The PDK used here is IHP SG13G2 with a modified .lib file: the timing, capacitance and power values were changed, while the .lef, .gds and wire RC files are unchanged. All results below are for the modified .lib, and differ from what the original PDK gives.

--- src/rtl/control_pipeline.sv ---
// control_pipeline: ID-stage decode for the 8-bit pipelined core, with MEM/WB control
// pipeline registers, stall/flush bubbles, sticky halt and a retired-instruction counter.
module control_pipeline #(
    parameter int RETIRE_W = 16
) (
    input  logic                clk,
    input  logic                reset,
    input  logic [15:0]         instruction_IF,
    input  logic                stall,
    input  logic                flush,
    output logic [3:0]          opcode,
    output logic [1:0]          ImmSrc,
    output logic                ALUsrc,
    output logic                dir,
    output logic                is_unsigned,
    output logic                jump,
    output logic                MemRead_MEM,
    output logic                MemWrite_MEM,
    output logic                RegWrite_MEM,
    output logic                ResultSrc_MEM,
    output logic                RegWrite_WB,
    output logic                halted,
    output logic [RETIRE_W-1:0] retired
);
    localparam logic [3:0] OP_SLT   = 4'h5;
    localparam logic [3:0] OP_SHIFT = 4'h6;
    localparam logic [3:0] OP_ADDI  = 4'h7;
    localparam logic [3:0] OP_LOAD  = 4'h8;
    localparam logic [3:0] OP_STORE = 4'h9;
    localparam logic [3:0] OP_BEQ   = 4'hA;
    localparam logic [3:0] OP_BNE   = 4'hB;
    localparam logic [3:0] OP_JMP   = 4'hC;
    localparam logic [3:0] OP_NOP   = 4'hE;
    localparam logic [3:0] OP_HALT  = 4'hF;

    typedef struct packed {
        logic valid;
        logic mem_read;
        logic mem_write;
        logic reg_write;
        logic result_src;
        logic is_halt;
    } s1_t;

    typedef struct packed {
        logic valid;
        logic reg_write;
    } s2_t;

    s1_t                 s1_d, s1_q;
    s2_t                 s2_d, s2_q;
    logic                halted_d, halted_q;
    logic [RETIRE_W-1:0] retired_d, retired_q;
    logic [3:0]          op_eff;
    logic                bubble;

    // Register fields are consumed by the datapath, not by control.
    logic unused_fields;
    assign unused_fields = ^instruction_IF[11:1];

    always_comb begin
        op_eff      = halted_q ? OP_NOP : instruction_IF[15:12];
        opcode      = op_eff;
        ImmSrc      = (op_eff == OP_ADDI || op_eff == OP_LOAD) ? 2'b01 :
                      (op_eff == OP_STORE) ? 2'b10 :
                      (op_eff inside {OP_BEQ, OP_BNE, OP_JMP}) ? 2'b11 : 2'b00;
        ALUsrc      = op_eff inside {OP_ADDI, OP_LOAD, OP_STORE};
        dir         = (op_eff == OP_SHIFT) & instruction_IF[0];
        is_unsigned = (op_eff == OP_SLT) & instruction_IF[0];
        jump        = (op_eff == OP_JMP) & ~stall & ~flush & ~halted_q;
        bubble      = stall | flush | halted_q;
        s1_d        = bubble ? '0 : s1_t'{
                          valid:      1'b1,
                          mem_read:   op_eff == OP_LOAD,
                          mem_write:  op_eff == OP_STORE,
                          reg_write:  op_eff <= OP_LOAD,
                          result_src: op_eff == OP_LOAD,
                          is_halt:    op_eff == OP_HALT};
        s2_d        = s2_t'{valid: s1_q.valid, reg_write: s1_q.reg_write};
        halted_d    = halted_q | (s1_q.valid & s1_q.is_halt);
        retired_d   = retired_q + RETIRE_W'(s2_q.valid);
    end

    always_ff @(posedge clk or posedge reset) begin
        if (reset) begin
            s1_q      <= '0;
            s2_q      <= '0;
            halted_q  <= 1'b0;
            retired_q <= '0;
        end else begin
            s1_q      <= s1_d;
            s2_q      <= s2_d;
            halted_q  <= halted_d;
            retired_q <= retired_d;
        end
    end

    assign MemRead_MEM   = s1_q.mem_read;
    assign MemWrite_MEM  = s1_q.mem_write;
    assign RegWrite_MEM  = s1_q.reg_write;
    assign ResultSrc_MEM = s1_q.result_src;
    assign RegWrite_WB   = s2_q.reg_write;
    assign halted        = halted_q;
    assign retired       = retired_q;
endmodule

--- config.mk ---
export PLATFORM = ihp-sg13g2
export DESIGN_NAME = control_pipeline
export DESIGN_NICKNAME = d
export VERILOG_FILES = /design/src/rtl/control_pipeline.sv
export SDC_FILE = /design/constraint.sdc
export NUM_CORES = 1
export LEC_CHECK = 0
export ABC_AREA = 0
export BUFFER_PORTS_ARGS = -buffer_cell sg13g2_buf_2
export CAP_MARGIN = 20
export CORE_MARGIN = 20
export CORE_UTILIZATION = 47
export DETAILED_ROUTE_END_ITERATION = 10
export GPL_TIMING_DRIVEN = 0
export LIB_FILES = /design/modified/sg13g2_stdcell_typ_1p20V_25C.lib
export PLACE_DENSITY = 0.82
export SETUP_SLACK_MARGIN = 0.15
export SLEW_MARGIN = 10
export SYNTH_ARGS = -nofsm -noshare
export SYNTH_HDL_FRONTEND = slang
export SYNTH_SLANG_ARGS = --single-unit
export TNS_END_PERCENT = 5
--- constraint.sdc ---
create_clock -name clk -period 1.7 [get_ports clk]
set_input_delay 0.085 -clock clk [delete_from_list [all_inputs] [get_ports clk]]
set_output_delay 0.085 -clock clk [all_outputs]
set_load 0.03 [all_outputs]
--- ihp-sg13g2_excerpts/config.mk ---
# Some lines of ihp-sg13g2/config.mk
# A value set with ?= is a default, which the design's own settings replace.
export DONT_USE_CELLS += \
sg13g2_lgcp_1 \
sg13g2_sighold \
sg13g2_slgcp_1 \
sg13g2_dfrbp_2
export IO_PLACER_V ?= Metal2
export IO_PLACER_H ?= Metal3
export CORE_MARGIN ?= 17.5
export PLACE_DENSITY ?= 0.65
export MIN_ROUTING_LAYER    ?= Metal2
export MAX_ROUTING_LAYER    ?= Metal5
--- ihp-sg13g2_excerpts/tech.lef ---
# Some lines of ihp-sg13g2/lef/sg13g2_tech.lef
LAYER Metal1
  TYPE ROUTING ;
  DIRECTION HORIZONTAL ;
  PITCH 0.42 ;
  WIDTH 0.16 ;
END Metal1
LAYER Metal2
  TYPE ROUTING ;
  DIRECTION VERTICAL ;
  PITCH 0.48 ;
  WIDTH 0.20 ;
END Metal2
LAYER Metal3
  TYPE ROUTING ;
  DIRECTION HORIZONTAL ;
  PITCH 0.42 ;
  WIDTH 0.20 ;
END Metal3
LAYER Metal4
  TYPE ROUTING ;
  DIRECTION VERTICAL ;
  PITCH 0.48 ;
  WIDTH 0.20 ;
END Metal4
LAYER Metal5
  TYPE ROUTING ;
  DIRECTION HORIZONTAL ;
  PITCH 0.42 ;
  WIDTH 0.20 ;
END Metal5
# Some lines of ihp-sg13g2/lef/sg13g2_stdcell.lef
SITE CoreSite
  CLASS CORE ;
  SIZE 0.48 BY 3.78 ;
END CoreSite
--- ihp-sg13g2_excerpts/setRC.tcl ---
# Some lines of ihp-sg13g2/setRC.tcl
# kohm/um and pF/um, for estimates until the routed wires are extracted.
set_layer_rc -layer Metal2 -resistance 2.53519E-03 -capacitance 1.69121E-04
set_layer_rc -layer Metal3 -resistance 1.54329E-03 -capacitance 1.82832E-04
set_layer_rc -layer Metal4 -resistance 6.31424E-04 -capacitance 1.66454E-04
set_layer_rc -layer Metal5 -resistance 6.84051E-04 -capacitance 8.57431E-05
set_wire_rc -signal -resistance 2.07259E-03 -capacitance 1.73072E-04
set_wire_rc -clock -resistance 2.48603E-03 -capacitance 1.44812E-04
--- ihp-sg13g2_excerpts/modified/cells.lib ---
/* Modified .lib (not the original IHP SG13G2 values) */
/* An excerpt, not the whole library; the values are the modified ones that the flow read. It holds,
   for a selection of cell families, the type with the most instances after synthesis of run 1. Some
   cells of the worst setup path after layout of run 1 are included. Delay tables are given for some
   arcs of that path, cut to the rows and columns near its slews and loads. Of an arc's conditions,
   only those that set its delay on the path are kept. Further tables are examples, with their first
   few index points only. Everything else is left out. */
/* /design/modified/sg13g2_stdcell_typ_1p20V_25C.lib (modified) */
library (sg13g2_stdcell_typ_1p20V_25C) {
  delay_model : table_lookup;
  capacitive_load_unit (1,pf);
  leakage_power_unit : "1pW";
  time_unit : "1ns";
  voltage_unit : "1V";
  nom_voltage : 1.2;
  power_lut_template (POWER_7x7ds1) {
    variable_1 : input_transition_time;
    variable_2 : total_output_net_capacitance;
  }
  lu_table_template (TIMING_DELAY_7x7ds1) {
    variable_1 : input_net_transition;
    variable_2 : total_output_net_capacitance;
  }
  power_lut_template (passive_POWER_7x1ds1) {
    variable_1 : input_transition_time;
  }
  cell (sg13g2_a21oi_1) {
    area : 9.072;
    cell_leakage_power : 131.649;
    pin (Y) {
      direction : "output";
      function : "!((A1*A2)+B1)";
      max_capacitance : 0.3;
      timing () {
        related_pin : "A1";
        timing_sense : negative_unate;
        timing_type : combinational;
        cell_rise (TIMING_DELAY_7x7ds1) {
          index_1 ("0.0186, 0.0966");
          index_2 ("0.001, 0.0234, 0.039");
          values ( \
            "0.0469102, 0.178703, 0.268736", \
            "0.0726478, 0.211162, 0.301619" \
          );
        }
      }
    }
    pin (A1) {
      direction : "input";
      capacitance : 0.00394824;
    }
    pin (A2) {
      direction : "input";
      capacitance : 0.00399483;
    }
    pin (B1) {
      direction : "input";
      capacitance : 0.00377056;
    }
  }
  cell (sg13g2_and4_1) {
    area : 14.5152;
    cell_leakage_power : 233.94;
    pin (X) {
      direction : "output";
      function : "(A*B*C*D)";
      max_capacitance : 0.3;
      timing () {
        related_pin : "A";
        timing_sense : positive_unate;
        timing_type : combinational;
        cell_rise (TIMING_DELAY_7x7ds1) {
          index_1 ("0.0186, 0.0966");
          index_2 ("0.001, 0.0234");
          values ( \
            "0.176364, 0.304808", \
            "0.222983, 0.35249" \
          );
        }
      }
    }
    pin (A) {
      direction : "input";
      capacitance : 0.00315179;
    }
    pin (B) {
      direction : "input";
      capacitance : 0.0033194;
    }
    pin (C) {
      direction : "input";
      capacitance : 0.00331328;
    }
    pin (D) {
      direction : "input";
      capacitance : 0.00332387;
    }
  }
  cell (sg13g2_buf_1) {
    area : 7.2576;
    cell_leakage_power : 97.079;
    pin (X) {
      direction : "output";
      function : "A";
      max_capacitance : 0.3;
      timing () {
        related_pin : "A";
        timing_sense : positive_unate;
        timing_type : combinational;
        cell_fall (TIMING_DELAY_7x7ds1) {
          index_1 ("0.0966, 0.174");
          index_2 ("0.001, 0.0234");
          values ( \
            "0.0794976, 0.132186", \
            "0.0980415, 0.152022" \
          );
        }
      }
    }
    pin (A) {
      direction : "input";
      capacitance : 0.00282924;
    }
  }
  cell (sg13g2_dfrbpq_1) {
    area : 48.9888;
    cell_leakage_power : 403.308;
    pin (Q) {
      direction : "output";
      function : "IQ";
      max_capacitance : 0.3;
      timing () {
        related_pin : "CLK";
        timing_sense : non_unate;
        timing_type : rising_edge;
        cell_rise (TIMING_DELAY_7x7ds1) {
          index_1 ("0.0186, 0.0966, 0.174");
          index_2 ("0.001, 0.0234");
          values ( \
            "0.196953, 0.279161", \
            "0.244293, 0.327225", \
            "0.276636, 0.359415" \
          );
        }
      }
    }
    pin (CLK) {
      direction : "input";
      capacitance : 0.00387755;
      internal_power () {
        rise_power (passive_POWER_7x1ds1) {
          index_1 ("0.0186, 0.0966, 0.174");
          values ( \
            "0.0086165, 0.00831519, 0.00833578" \
          );
        }
      }
    }
    pin (D) {
      direction : "input";
      capacitance : 0.00198747;
    }
    pin (RESET_B) {
      direction : "input";
      capacitance : 0.00712132;
    }
    ff (IQ,IQN) {
      clear : "RESET_B'";
      clocked_on : "CLK";
      next_state : "D";
    }
  }
  cell (sg13g2_inv_1) {
    area : 5.4432;
    cell_leakage_power : 83.7943;
    pin (Y) {
      direction : "output";
      function : "!(A)";
      max_capacitance : 0.3;
      timing () {
        related_pin : "A";
        timing_sense : negative_unate;
        timing_type : combinational;
        cell_rise (TIMING_DELAY_7x7ds1) {
          index_1 ("0.0186, 0.0966");
          index_2 ("0.001, 0.0234");
          values ( \
            "0.0203591, 0.0840479", \
            "0.0394351, 0.126105" \
          );
        }
      }
    }
    pin (A) {
      direction : "input";
      capacitance : 0.00329757;
    }
  }
  cell (sg13g2_nand2_1) {
    area : 7.2576;
    cell_leakage_power : 89.3702;
    pin (Y) {
      direction : "output";
      function : "!(A*B)";
      max_capacitance : 0.3;
      internal_power () {
        related_pin : "B";
        rise_power (POWER_7x7ds1) {
          index_1 ("0.0186, 0.0966, 0.174");
          index_2 ("0.001, 0.0234");
          values ( \
            "0.00168797, 0.00181564", \
            "0.00155596, 0.00169785", \
            "0.00165664, 0.00164448" \
          );
        }
      }
    }
    pin (A) {
      direction : "input";
      capacitance : 0.00279935;
    }
    pin (B) {
      direction : "input";
      capacitance : 0.00288878;
    }
  }
  cell (sg13g2_nand4_1) {
    area : 10.8864;
    pin (Y) {
      direction : "output";
      function : "!(A*B*C*D)";
      max_capacitance : 0.3;
      timing () {
        related_pin : "C";
        timing_sense : negative_unate;
        timing_type : combinational;
        cell_fall (TIMING_DELAY_7x7ds1) {
          index_1 ("0.0186, 0.0966, 0.174, 0.3294");
          index_2 ("0.001, 0.0234");
          values ( \
            "0.133831, 0.434523", \
            "0.17718, 0.485202", \
            "0.207469, 0.529257", \
            "0.252211, 0.608385" \
          );
        }
      }
    }
    pin (A) {
      direction : "input";
      capacitance : 0.0027849;
    }
    pin (B) {
      direction : "input";
      capacitance : 0.00292003;
    }
    pin (C) {
      direction : "input";
      capacitance : 0.0029382;
    }
    pin (D) {
      direction : "input";
      capacitance : 0.00290936;
    }
  }
  cell (sg13g2_nor2_1) {
    area : 7.2576;
    cell_leakage_power : 103.654;
    pin (Y) {
      direction : "output";
      function : "!(A+B)";
      max_capacitance : 0.3;
    }
    pin (A) {
      direction : "input";
      capacitance : 0.00328393;
    }
    pin (B) {
      direction : "input";
      capacitance : 0.00315258;
    }
  }
  cell (sg13g2_nor3_2) {
    area : 16.3296;
    pin (Y) {
      direction : "output";
      function : "!(A+B+C)";
      max_capacitance : 0.6;
      timing () {
        related_pin : "A";
        timing_sense : negative_unate;
        timing_type : combinational;
        cell_rise (TIMING_DELAY_7x7ds1) {
          index_1 ("0.0186, 0.0966, 0.174");
          index_2 ("0.001, 0.0468, 0.078");
          values ( \
            "0.071915, 0.282748, 0.424184", \
            "0.0977371, 0.310927, 0.452875", \
            "0.113068, 0.333316, 0.475305" \
          );
        }
      }
    }
    pin (A) {
      direction : "input";
      capacitance : 0.00622047;
    }
    pin (B) {
      direction : "input";
      capacitance : 0.00621194;
    }
    pin (C) {
      direction : "input";
      capacitance : 0.0060176;
    }
  }
  cell (sg13g2_o21ai_1) {
    area : 9.072;
    cell_leakage_power : 125.374;
    pin (Y) {
      direction : "output";
      function : "!((A1+A2)*B1)";
      max_capacitance : 0.3;
      timing () {
        related_pin : "A1";
        timing_sense : negative_unate;
        timing_type : combinational;
        cell_rise (TIMING_DELAY_7x7ds1) {
          index_1 ("0.0186, 0.0966, 0.174");
          index_2 ("0.001, 0.0234");
          values ( \
            "0.0949149, 0.31755", \
            "0.135395, 0.363565", \
            "0.161715, 0.402946" \
          );
        }
      }
    }
    pin (A1) {
      direction : "input";
      capacitance : 0.00333783;
    }
    pin (A2) {
      direction : "input";
      capacitance : 0.00330719;
    }
    pin (B1) {
      direction : "input";
      capacitance : 0.00317753;
    }
  }
  cell (sg13g2_or2_1) {
    area : 9.072;
    cell_leakage_power : 105.703;
    pin (X) {
      direction : "output";
      function : "(A+B)";
      max_capacitance : 0.3;
      timing () {
        related_pin : "A";
        timing_sense : positive_unate;
        timing_type : combinational;
        cell_rise (TIMING_DELAY_7x7ds1) {
          index_1 ("0.0186, 0.0966");
          index_2 ("0.001, 0.0234, 0.039");
          values ( \
            "0.0552394, 0.119894, 0.162459", \
            "0.0916598, 0.156827, 0.199444" \
          );
        }
      }
    }
    pin (A) {
      direction : "input";
      capacitance : 0.00353031;
    }
    pin (B) {
      direction : "input";
      capacitance : 0.00328488;
    }
  }
  cell (sg13g2_xnor2_1) {
    area : 14.5152;
    cell_leakage_power : 202.558;
    pin (Y) {
      direction : "output";
      function : "!(A^B)";
      max_capacitance : 0.3;
      timing () {
        related_pin : "B";
        timing_sense : positive_unate;
        timing_type : combinational;
        when : "A";
        cell_fall (TIMING_DELAY_7x7ds1) {
          index_1 ("0.174, 0.3294, 0.6408");
          index_2 ("0.001, 0.0234");
          values ( \
            "0.13847, 0.24372", \
            "0.171556, 0.279736", \
            "0.216361, 0.328991" \
          );
        }
      }
      internal_power () {
        related_pin : "B";
        rise_power (POWER_7x7ds1) {
          index_1 ("0.0186, 0.0966");
          index_2 ("0.001, 0.0234");
          values ( \
            "0.00986378, 0.00982278", \
            "0.00944566, 0.00964115" \
          );
        }
      }
    }
    pin (A) {
      direction : "input";
      capacitance : 0.00567801;
    }
    pin (B) {
      direction : "input";
      capacitance : 0.00513919;
    }
  }
}
# results with the modified .lib
== Word level (Yosys, flattened, before mapping) ==
Index checks and enable logic that the tools add are counted.

* Add/subtract/negate cells: 1
* Order comparisons: 1
* Equal/unequal tests: 9
* Muxes and demuxes: 5
* Bitwise operators: 12
* Reductions and logical operators: 3

{| class="wikitable"
|+ Operator list
! cell !! number
|-
| $eq 4x4->1 const B || 6
|-
| $add 16x1->16 || 1
|-
| $eq 4x3->1 const B || 3
|-
| $and 1x1->1 || 6
|-
| $mux 2 || 3
|-
| $mux 6 || 1
|-
| $reduce_bool 3->1 || 2
|-
| $le 4x4->1 const B || 1
|-
| $mux 4 || 1
|-
| $not 1->1 || 3
|-
| $or 1x1->1 || 3
|-
| $logic_or 1x1->1 || 1
|}

* Register bits: 25
* Input bits: 20
* Output and inout bits: 32
* Word-level logic and storage cells: 41

== Longest topological paths before layout ==
Gate-level depths: netlist of run 1.

* Word-level depth: 6
* Mapped depth: 4
* Gate-level depth less buffers: 4

== Worst setup path after synthesis of run 1 ==
Ideal clock, no wire load.

* Path type: register to register
* Start point: reg retired_q[0], in the netlist retired[0]
* End point: reg retired_q[13], in the netlist retired[13]
* Setup time: 0.166 ns
* Arrival: 1.439 ns
* Data required time: 1.534 ns
* Setup slack: 0.095 ns
* Stages on the path, launching flop included: 5
* Buffers on the path: 0
* Period minus slack after synthesis: 1.605 ns
* Path through: dfrbpq_1 -> nand4_1 -> nor3_2 -> nand4_1 -> xnor2_1

* Longest elaborated chain between the ends: 1

{| class="wikitable"
|+ RTL lines
! item !! line !! RTL
|-
| start, declared || 53 || <nowiki>logic [RETIRE_W-1:0] retired_d, retired_q;</nowiki>
|-
| start signal, assigned || 94 || <nowiki>retired_q <= retired_d;</nowiki>
|-
| $add 16x1->16 || 81 || <nowiki>retired_d = retired_q + RETIRE_W'(s2_q.valid);</nowiki>
|-
| named net retired_d[13] || 53 ||
|}

The timed path passes the listed nets, and every way through them passes these cells.

== Final worst setup path of run 1 ==
* Start point: reg retired_q[2], in the netlist retired[2]
* End point: reg retired_q[13], in the netlist retired[13]

Same word-level chain as after synthesis.

== Cells and area after synthesis of run 1, for the excerpt's cell types ==
{| class="wikitable"
|+ Instances and area
! cell type !! number !! total area (sq um)
|-
| dfrbpq_1 || 24 || 1175.7
|-
| xnor2_1 || 12 || 174.2
|-
| nand2_1 || 7 || 50.8
|-
| inv_1 || 7 || 38.1
|-
| nor2_1 || 6 || 43.5
|-
| nand4_1 || 4 || 43.5
|-
| or2_1 || 3 || 27.2
|-
| a21oi_1 || 2 || 18.1
|-
| buf_1 || 2 || 14.5
|-
| nor3_2 || 1 || 16.3
|-
| and4_1 || 1 || 14.5
|-
| o21ai_1 || 1 || 9.1
|-
| other types (10) || 27 || 288.5
|-
| total || 97 || 1914.2
|}

== Worst setup path after layout of run 1, arc by arc ==
Loads are pin plus wire capacitance. Wire resistance can move a delay away from a plain table lookup.

* Path type: register to register
* Launch clock arrival: 0.1857 ns

{| class="wikitable"
|+ Arcs
! cell type !! timing arc !! edge in and out !! wire delay to the input (ns) !! slew at the input (ns) !! load capacitance (pF) !! cell delay (ns) !! output arrival (ns)
|-
| dfrbpq_1 || CLK -> Q || rise -> rise || 0.0000 || 0.0707 || 0.0226 || 0.3082 || 0.4938
|-
| nand4_1 || C -> Y || rise -> fall || 0.0004 || 0.1243 || 0.0034 || 0.2221 || 0.7163
|-
| buf_1 || A -> X || fall -> fall || 0.0000 || 0.1518 || 0.0142 || 0.1242 || 0.8405
|-
| nor3_2 || A -> Y || fall -> rise || 0.0002 || 0.0511 || 0.0244 || 0.1909 || 1.0316
|-
| nand4_1 || C -> Y || rise -> fall || 0.0004 || 0.2106 || 0.0057 || 0.2870 || 1.3190
|-
| xnor2_1 || B -> Y || fall -> fall || 0.0000 || 0.1942 || 0.0033 || 0.1538 || 1.4728
|}

* Arrival: 1.4728 ns
* Data required time: 1.7442 ns
* Setup slack: 0.2714 ns

# results with the modified .lib
==> results of run 1 <==
-- through the flow --
step | power, mW | hold slack (ns) | util (%)
detailed placement | 0.965 | 0.232 | 60.6
CTS | 1.16 | 0.0236 | 62.1
global placement | 0.951 | 0.231 | 59.4
finish | 1.16 | 0.0316 | 62.4
global route | 1.20 | 0.0171 | 62.4
floorplan | 0.859 | 0.158 | -
-- state kept, by name, indices dropped and copies added (netlist names) --
name          count
MemRead_MEM       1
halted            1
s2_q              1
retired          16
RegWrite_MEM      1
RegWrite_WB       1
MemWrite_MEM      1
s1_q              2
-- worst max-delay path by stage --
stage	start	endpoint	slack, ns	cells past startpoint
finish	retired[2]$_DFF_PP0_	retired[13]$_DFF_PP0_	0.27	5
global route	retired[2]$_DFF_PP0_	retired[13]$_DFF_PP0_	0.15	5
CTS	retired[8]$_DFF_PP0_	retired[13]$_DFF_PP0_	0.28	4
detailed placement	retired[1]$_DFF_PP0_	retired[13]$_DFF_PP0_	0.12	4
global placement	retired[1]$_DFF_PP0_	retired[13]$_DFF_PP0_	0.14	4
floorplan	retired[2]$_DFF_PP0_	retired[13]$_DFF_PP0_	0.15	4
-- metal layers --
layer	global-route usage, %	wire (um)
Metal5	0	9
Metal4	0.137	68
Metal2	13.1	1970
Metal3	7.80	1650
-- cells in the mapped netlist --
cell,count,area (um^2)
nand3_1,6,54.4
or2_1,3,27.2
nor2_1,6,43.5
inv_1,7,38.1
dfrbpq_1,24,1180
xnor2_1,12,174
nand2b_1,1,9.07
nand3b_1,1,12.7
or2_2,1,10.9
nand2_1,7,50.8
or3_1,1,12.7
nor3_1,5,45.4
nor4_1,5,54.4
nand4_1,4,43.5
nor3_2,1,16.3
o21ai_1,1,9.07
xor2_1,4,58.1
nor2b_1,2,18.1
buf_1,2,14.5
and4_1,1,14.5
a21o_1,1,12.7
a21oi_1,2,18.1
-- layout make-up --
type | count | area (um^2) | share of cell area (%)
plain buffers | 2 | 14.5 | 0.607
flip-flops and latches | 24 | 1180 | 49.3
multi-input cells | 64 | 686 | 28.7
clock buffers | 5 | 45.4 | 1.90
repair buffers | 49 | 428 | 17.9
inverters | 7 | 38.1 | 1.59
-- power by group --
group | internal [mW] | switching [mW]
clock | 0.0685 | 0.129
combinational | 0.0950 | 0.150
sequential | 0.665 | 0.0494
total | 0.828 | 0.329
-- critical path: cells and delay by family, from the launching register on --
kind | cells | cell delay, ns
buffers and inverters | 1 | 0.12
xor gates and xnor gates | 1 | 0.15
DFF | 1 | 0.31
and+or+nand+nor | 3 | 0.70
-- timing repair --
action                                 in CTS  in global routing
setup endpoints to repair                   3                  2
endpoints found under the hold margin       0                  0
pin swaps                                   1                  2
setup buffers                               2                  1
gates resized for setup                     0                  1
-- cells by family (layout without fill, tap and decap cells) --
group                  after synthesis  in the layout
AO/OA/AOI/OAI                        4              4
XOR/XNOR                            16             16
buffers and inverters                9             63
flip-flops                          24             24
AND/OR/NAND/NOR                     44             44
==> impl_metrics.env, run 1 <==
export IMPL_cts_clk_slew_worst_paths_ns=0.07
export IMPL_dp_hpwl_mm=2.99
export IMPL_worstPathMaxFanout=5
export IMPL_max_stage_delay_ns=0.31
export IMPL_routed_wl_mm=3.69
export IMPL_nNetsFinal=173
export IMPL_cpMaxStageDelayCell="dfrbpq_1"
export IMPL_die_h_um=104
export IMPL_crit_path_frequent_cell="nand4_1"
export IMPL_place_congestion=0.581
export IMPL_viasPerCell=5.72
export IMPL_hold_end="s1_q[5]$_DFF_PP0_"
export IMPL_endpoint_kind="flip-flop"
export IMPL_first_pass_iters=5
export IMPL_reg2reg_depth=5
export IMPL_avgSynthCellArea_um2=19.7
export IMPL_cts_sinks=24
export IMPL_ir_drop_mv=2.07
export IMPL_synthXorXnorAreaFrac_pct=12.1
export IMPL_grt_first_pass_wirelength_mm=5.93
export IMPL_ioPinCount=52
export IMPL_nWellTaps=0
export IMPL_drv_fanout=0
export IMPL_tns_ns=0
export IMPL_cp_arrival_ns=1.47
export IMPL_portBuffers=40
export IMPL_place_ws_ns=0.117
export IMPL_grt_ovfl_total=0
export IMPL_routedWlPerCell_um=24.4
export IMPL_grt_max_degree=9
export IMPL_place_inst=143
export IMPL_finalClockSkew_ns=0.00358
export IMPL_setup_viol=0
export IMPL_path_class="flip-flop to flip-flop"
export IMPL_initial_core_util_pct=50.0
export IMPL_hold_class="primary input to flip-flop"
export IMPL_status="finished clean"
export IMPL_post_route_drc_count=0
export IMPL_netlist_instances=97
export IMPL_htreeDepth=2
export IMPL_layout_drive_gt1_share_pct=31.8
export IMPL_hold_path_depth=2
export IMPL_hold_viol_final=0
export IMPL_crit_path_start_kind="flip-flop"
export IMPL_worst_r2r_setup_slack_ns=0.27
export IMPL_ys_types=22
export IMPL_crit_required_ns=1.74
export IMPL_worstHoldStart="flush"
export IMPL_p_per_area_nw_per_um2=484
export IMPL_reg2reg_from="retired[2]$_DFF_PP0_"
export IMPL_finalCriticalPeriod_ns=1.43
export IMPL_cts_root_buf="buf_2"
export IMPL_rsz0062_at_grt="false"
export IMPL_setup_ws_ns=0.271
export IMPL_path_cells="nand4_1, buf_1, nor3_2, nand4_1, xnor2_1"
export IMPL_layout_commonest_cell="buf_2"
export IMPL_fillers=193
export IMPL_globalRouteTotalUtil_pct=5.08
export IMPL_drt_iter0_markers=58
export IMPL_synth_yosys_warnings=1
export IMPL_first_global_vias=899
export IMPL_cts_tree="built"
export IMPL_slew_headroom_pct=88.9
export IMPL_min_period_over_period_pct=84.0
export IMPL_coreArea_um2=3830
export IMPL_placed_cell_area_um2=2320
export IMPL_p_leak_nw=126
export IMPL_slew_viol_final=0
export IMPL_final_cell_mix="buf_2, dfrbpq_1, xnor2_1"
export IMPL_fmax_mhz=700
export IMPL_synth_seq_area_share_pct=61.4
export IMPL_ant_nets=0
export IMPL_synth_mux_area_fraction_pct=0
export IMPL_syn_nets=117
export IMPL_synth_comb_area_leader="simple AND/OR/NAND/NOR gates"
export IMPL_cts_hold_buf=0
export IMPL_area_growth_pct=24.8
export IMPL_clk_insertion_delay_late_ns=0.19
export IMPL_synth_simple_gate_area_share_pct=21.6
export IMPL_synth_area_um2=1910
export IMPL_synth_compound_area_share_pct=2.09
export IMPL_die_w_um=104
export IMPL_antenna_found_initial=0
export IMPL_cts_buffer_depth=2
export IMPL_num_vias=863
export IMPL_worst_pin_slew_ns=0.279
export IMPL_drv_cap=0
export IMPL_fp_row_count=16
export IMPL_fin_cells=151
export IMPL_ys_ff_latch=24
export IMPL_cts_inserted_buffers=5
export IMPL_timing_rr_end="retired[13]$_DFF_PP0_"
export IMPL_design_area_um2=2390
export IMPL_die_area_um2=10800
export IMPL_n_antenna_cell=0
No activity file was read; power rests on OpenSTA's default activity.
==> inputs of run 2 (changes only) <==
--- a/config.mk
+++ b/config.mk
@@ -9,11 +9,11 @@
 export BUFFER_PORTS_ARGS = -buffer_cell sg13g2_buf_2
 export CAP_MARGIN = 20
 export CORE_MARGIN = 20
-export CORE_UTILIZATION = 47
+export CORE_UTILIZATION = 43
 export DETAILED_ROUTE_END_ITERATION = 10
 export GPL_TIMING_DRIVEN = 0
 export LIB_FILES = /design/modified/sg13g2_stdcell_typ_1p20V_25C.lib
-export PLACE_DENSITY = 0.82
+export PLACE_DENSITY = 0.79
 export SETUP_SLACK_MARGIN = 0.15
 export SLEW_MARGIN = 10
 export SYNTH_ARGS = -nofsm -noshare
==> constraint.sdc (replaced) <==
create_clock -name clk -period 1.3 [get_ports clk]
set_input_delay 0.065 -clock clk [delete_from_list [all_inputs] [get_ports clk]]
set_output_delay 0.065 -clock clk [all_outputs]
set_load 0.03 [all_outputs]
# results with the modified .lib
==> run 2 against run 1 <==
Via count rose by 4.2%. Sequential power is 29% higher. Clock-buffer cell count is 3 higher. Clock skew grew 0.0031 ns. First-iteration DRC count shrank 5.2%. Utilization rose by 3.6 points. Maximum frequency increased by 10%. Final cell count increased by 11%. Non-clock buffer count rose by 13. Critical endpoint is now retired[12]$_DFF_PP0_. Highest routed layer is now Metal4.
==> impl_metrics.env, run 2 (synthesis gave the netlist of run 1 again) <==
export IMPL_top_layer_used="Metal4"
export IMPL_routedWlPerCell_um=23.5
export IMPL_post_route_drc_count=0
export IMPL_crit_path_start_kind="flip-flop"
export IMPL_first_global_vias=924
export IMPL_hold_viol_final=0
export IMPL_place_inst=144
export IMPL_cts_sinks=24
export IMPL_grt_ovfl_total=0
export IMPL_route_metal4_wl_um=77
export IMPL_hold_end="MemRead_MEM$_DFF_PP0_"
export IMPL_drv_cap=0
export IMPL_worst_pin_slew_ns=0.273
export IMPL_layout_commonest_cell="buf_2"
export IMPL_slew_viol_final=0
export IMPL_endpoint_kind="flip-flop"
export IMPL_reg2reg_from="retired[3]$_DFF_PP0_"
export IMPL_path_buf_inv=2
export IMPL_metal2_length_mm=2.10
export IMPL_hold_class="primary input to flip-flop"
export IMPL_dp_hpwl_mm=2.97
export IMPL_globalRouteTotalUtil_pct=5.08
export IMPL_fmax_mhz=773
export IMPL_grt_max_degree=9
export IMPL_htreeDepth=2
export IMPL_num_vias=899
export IMPL_drt_iter0_markers=55
export IMPL_nWellTaps=0
export IMPL_fillers=197
export IMPL_finalCriticalPeriod_ns=1.29
export IMPL_antenna_found_initial=0
export IMPL_die_w_um=107
export IMPL_hold_path_depth=2
export IMPL_crit_path_frequent_cell="nand3_1"
export IMPL_die_h_um=107
export IMPL_min_period_over_period_pct=99.5
export IMPL_worst_r2r_setup_slack_ns=0.007
export IMPL_timing_rr_end="retired[12]$_DFF_PP0_"
export IMPL_fin_cells=167
export IMPL_coreArea_um2=4010
export IMPL_ant_nets=0
export IMPL_cts_clk_slew_worst_paths_ns=0.08
export IMPL_cpMaxStageDelayCell="dfrbpq_2"
export IMPL_drv_fanout=0
export IMPL_path_cells="nand3_1, buf_2, nor3_2, buf_1, nand3_1, xnor2_1"
export IMPL_cts_buffer_depth=2
export IMPL_setup_viol=0
export IMPL_path_class="flip-flop to flip-flop"
export IMPL_place_congestion=0.574
export IMPL_viasPerCell=5.38
export IMPL_clk_insertion_delay_late_ns=0.20
export IMPL_largest_reg_flops=16
export IMPL_ir_drop_mv=4.23
export IMPL_finalClockSkew_ns=0.00669
export IMPL_max_stage_delay_ns=0.29
export IMPL_cts_inserted_buffers=5
export IMPL_final_cell_mix="buf_2, buf_1, dfrbpq_1, xnor2_1, dfrbpq_2"
export IMPL_first_pass_iters=4
export IMPL_cts_root_buf="buf_2"
export IMPL_crit_required_ns=1.36
export IMPL_worstPathMaxFanout=5
export IMPL_cp_arrival_ns=1.35
export IMPL_wl_metal3_mm=1.76
export IMPL_n_antenna_cell=0
export IMPL_reg2reg_depth=6
export IMPL_area_growth_pct=38.0
export IMPL_nNetsFinal=186
export IMPL_layout_drive_gt1_share_pct=41.9
export IMPL_portBuffers=40
export IMPL_ioPinCount=52
export IMPL_fp_row_count=16
export IMPL_p_per_area_nw_per_um2=617
export IMPL_placed_cell_area_um2=2330
export IMPL_die_area_um2=11400
export IMPL_rsz0062_at_grt="true"
export IMPL_worstHoldStart="instruction_IF[12]"
export IMPL_cpLargestDelayFamily="simple AND/OR/NAND/NOR gates"
export IMPL_p_leak_nw=123
export IMPL_cts_tree="built"
export IMPL_initial_core_util_pct=47.8
export IMPL_p_total_mw=1.63
export IMPL_tns_ns=0
export IMPL_whs_ns=0.0898
export IMPL_slew_headroom_pct=89.1
export IMPL_routed_wl_mm=3.93
export IMPL_multiInputGateArea_um2=726
export IMPL_ff_latch_area_um2=1200
export IMPL_grt_first_pass_wirelength_mm=6.00
export IMPL_status="finished clean"
export IMPL_design_area_um2=2640
[run 2: cell types whose count changed in the layout (fill, tap and decap cells not counted), sizes merged]
cell         change
dlygate4sd3      +2
buf             +14
[run 2: power by group]
group	internal, mW	total [mW]	switching [mW]
sequential	0.879	0.924	0.0449
clock	0.119	0.303	0.184
combinational	0.175	0.403	0.229
[run 2: through the flow]
| step | utilization [%] | setup WS (ns) |
|---|---|---|
| 2_1_floorplan | - | -0.143 |
| 3_3_place_gp | 57.0 | -0.230 |
| 3_5_place_dp | 58.2 | -0.243 |
| 4_1_cts | 63.0 | 0.00406 |
| 5_1_grt | 65.9 | -0.0445 |
| 6_report | 65.9 | 0.00661 |
[run 2: cell type report]
cell class,instances,share of cell area (%)
plain buffers,2,1.17
multi-input cells,64,27.5
clock buffers,8,2.54
inverters,7,1.44
flip-flops and latches,24,45.3
repair buffers,62,22.0
[run 2: how the worst max path moves through the flow]
stage	start	endpoint	slack [ns]	cells past startpoint
floorplan	retired[1]$_DFF_PP0_	retired[13]$_DFF_PP0_	-0.14	4
global placement	s2_q[1]$_DFF_PP0_	retired[13]$_DFF_PP0_	-0.23	4
detailed placement	s2_q[1]$_DFF_PP0_	retired[13]$_DFF_PP0_	-0.24	4
CTS	retired[1]$_DFF_PP0_	retired[13]$_DFF_PP0_	0.004	5
global route	retired[1]$_DFF_PP0_	retired[12]$_DFF_PP0_	-0.04	6
finish	retired[3]$_DFF_PP0_	retired[12]$_DFF_PP0_	0.007	6
[run 2: per-layer routing]
| layer | up-vias | GRT usage (%) |
|---|---|---|
| Metal5 | - | 0 |
| Metal4 | 0 | 0 |
| Metal3 | 20 | 8.19 |
| Metal2 | 393 | 12.7 |
| Metal1 | 486 | - |
[run 2: what timing repair did]
action                                  4_1_cts  5_1_grt
pin swaps                                     6       13
gates cloned                                  0        0
hold buffers                                  2        0
endpoints found under the setup margin       14       18
gates resized for setup                       8       16
setup buffers                                10        3
hold endpoints to repair                      1        0
[run 2: worst register-to-register path: stages (launching register included)]
cell and delay, ns:
dfrbpq_2 0.29, nand3_1 0.16, buf_2 0.11, nor3_2 0.16
buf_1 0.11, nand3_1 0.17, xnor2_1 0.15
==> inputs of run 3 (changes only) <==
--- a/config.mk
+++ b/config.mk
@@ -8,7 +8,7 @@
 export ABC_AREA = 0
 export BUFFER_PORTS_ARGS = -buffer_cell sg13g2_buf_2
 export CAP_MARGIN = 20
-export CORE_MARGIN = 20
+export CORE_MARGIN = 24
 export CORE_UTILIZATION = 43
 export DETAILED_ROUTE_END_ITERATION = 10
 export GPL_TIMING_DRIVEN = 0
# results with the modified .lib
==> run 3 against run 2 <==
First-iteration DRC count is 40% lower. Largest power group unchanged. Global-route usage shrank 0.72 points. Maximum frequency rose by 0.17%. Critical endpoint unchanged. Wire length grew 2.2%. Sequential share of layout area is the same. Utilization fell by 4.3 points.
==> impl_metrics.env, run 3 (synthesis gave the netlist of run 1 again) <==
export IMPL_status="finished clean"
export IMPL_min_period_over_period_pct=99.3
export IMPL_first_global_vias=915
export IMPL_cts_root_buf="buf_2"
export IMPL_fmax_mhz=775
export IMPL_clk_insertion_delay_late_ns=0.19
export IMPL_num_vias=909
export IMPL_initial_core_util_pct=44.6
export IMPL_ff_latch_area_um2=1200
export IMPL_largest_reg_flops=16
export IMPL_p_sw_mw=0.462
export IMPL_setup_viol=0
export IMPL_htreeDepth=2
export IMPL_place_congestion=0.546
export IMPL_portBuffers=40
export IMPL_endpoint_kind="flip-flop"
export IMPL_cts_buffer_depth=2
export IMPL_dp_hpwl_mm=3.09
export IMPL_crit_path_start_kind="flip-flop"
export IMPL_p_total_mw=1.64
export IMPL_routedWlPerCell_um=23.9
export IMPL_post_route_drc_count=0
export IMPL_hold_viol_final=0
export IMPL_drv_cap=0
export IMPL_grt_ovfl_total=0
export IMPL_globalRouteTotalUtil_pct=4.35
export IMPL_die_h_um=115
export IMPL_hold_end="s1_q[5]$_DFF_PP0_"
export IMPL_first_pass_iters=4
export IMPL_rsz0062_at_grt="true"
export IMPL_reg2reg_from="retired[1]$_DFF_PP0_"
export IMPL_antenna_found_initial=0
export IMPL_power_clock_fraction_pct=18.5
export IMPL_final_cell_mix="buf_2, buf_1, dfrbpq_1, xnor2_1, dfrbpq_2"
export IMPL_n_antenna_cell=0
export IMPL_cts_tree="built"
export IMPL_worstPathMaxFanout=3
export IMPL_sw_frac_of_total_pct=28.2
export IMPL_die_area_um2=13200
export IMPL_area_growth_pct=38.0
export IMPL_setup_ws_ns=0.00886
export IMPL_fin_util_pct=61.6
export IMPL_cts_inserted_buffers=5
export IMPL_design_area_um2=2640
export IMPL_die_w_um=115
export IMPL_cts_clk_slew_worst_paths_ns=0.08
export IMPL_ioPinCount=52
export IMPL_ant_nets=0
export IMPL_timing_rr_end="retired[12]$_DFF_PP0_"
export IMPL_nNetsFinal=187
export IMPL_routed_wl_mm=4.02
export IMPL_placed_cell_area_um2=2330
export IMPL_hold_class="primary input to flip-flop"
export IMPL_layout_drive_gt1_share_pct=41.7
export IMPL_crit_required_ns=1.35
export IMPL_place_ws_ns=-0.276
export IMPL_viasPerCell=5.41
export IMPL_fp_row_count=17
export IMPL_p_leak_nw=148
export IMPL_worst_r2r_setup_slack_ns=0.009
export IMPL_cp_arrival_ns=1.34
export IMPL_layout_commonest_cell="buf_2"
export IMPL_cts_sinks=24
export IMPL_slew_viol_final=0
export IMPL_fillers=218
export IMPL_grt_max_degree=9
export IMPL_ir_drop_mv=2.66
export IMPL_multiInputGateArea_um2=729
export IMPL_intPower_mw=1.18
export IMPL_hold_path_depth=2
export IMPL_finalCriticalPeriod_ns=1.29
export IMPL_worst_pin_slew_ns=0.274
export IMPL_p_per_area_nw_per_um2=621
export IMPL_p_comb_share_pct=25.5
export IMPL_coreArea_um2=4290
export IMPL_reg2reg_depth=6
export IMPL_drv_fanout=0
export IMPL_p_seq_share_pct=55.9
export IMPL_grt_first_pass_wirelength_mm=6.03
export IMPL_nWellTaps=0
export IMPL_drt_iter0_markers=33
export IMPL_slew_headroom_pct=89.1
export IMPL_finalClockSkew_ns=0.00496
export IMPL_worstHoldStart="stall"
export IMPL_path_class="flip-flop to flip-flop"
## run 3: cell types whose count changed in the layout (fill, tap and decap cells not counted)
cell	change
buf_2	-1
dlygate4sd3_1	-1
nor2_1	-1
nor2_2	+1
buf_1	+3
## run 3: final cells by class
class	instances	share of cell area, %
plain buffers	2	1.17
clock buffers	8	2.54
inverters	7	1.44
repair buffers	63	21.9
flip-flops and latches	24	45.3
multi-input cells	64	27.6
## run 3: repair_timing
action,CTS,global route
setup endpoints to repair,13,19
hold endpoints to repair,1,0
hold buffers,1,0
pin swaps,4,18
resized for setup,7,17
setup buffers,11,5
## run 3: worst max-delay path: stages, from the launching register on
cell	delay [ns]
dfrbpq_2	0.26
nand4_1	0.19
buf_1	0.12
nor3_2	0.15
buf_2	0.12
nand3_1	0.16
xnor2_1	0.15
## run 3: worst max path at each step
stage          slack, ns                  from  cells past startpoint               endpoint
5_1_grt            -0.07  retired[1]$_DFF_PP0_                      6  retired[12]$_DFF_PP0_
3_3_place_gp       -0.23     s2_q[1]$_DFF_PP0_                      4  retired[13]$_DFF_PP0_
4_1_cts             0.03  retired[2]$_DFF_PP0_                      6  retired[12]$_DFF_PP0_
3_5_place_dp       -0.28     s2_q[1]$_DFF_PP0_                      4  retired[13]$_DFF_PP0_
2_1_floorplan      -0.14  retired[1]$_DFF_PP0_                      4  retired[13]$_DFF_PP0_
6_report           0.009  retired[1]$_DFF_PP0_                      6  retired[12]$_DFF_PP0_
## run 3: metal layers
layer,vias to the layer above,wire length [um],global-route usage (%)
Metal1,485,-,-
Metal2,402,2080,10.8
Metal4,0,85,0
Metal5,-,0,0
Metal3,22,1850,7.09
## run 3: through the flow
step                      std cells  hold WS (ns)  TNS, ns
after CTS                       163       0.00742        0
after floorplan                  97         0.138   -0.457
after detailed placement        143         0.213    -1.12
after global routing            168       0.00526   -0.166
after global placement          137         0.213   -0.854
final                           168        0.0111        0
## run 3: power by group through the flow
stage	sequential [mW]	clock [mW]	combinational, mW
floorplan	1.02	0	0.111
global placement	0.948	0	0.310
detailed placement	0.954	0	0.320
CTS	0.914	0.312	0.371
global route	0.923	0.342	0.453
finish	0.918	0.304	0.419
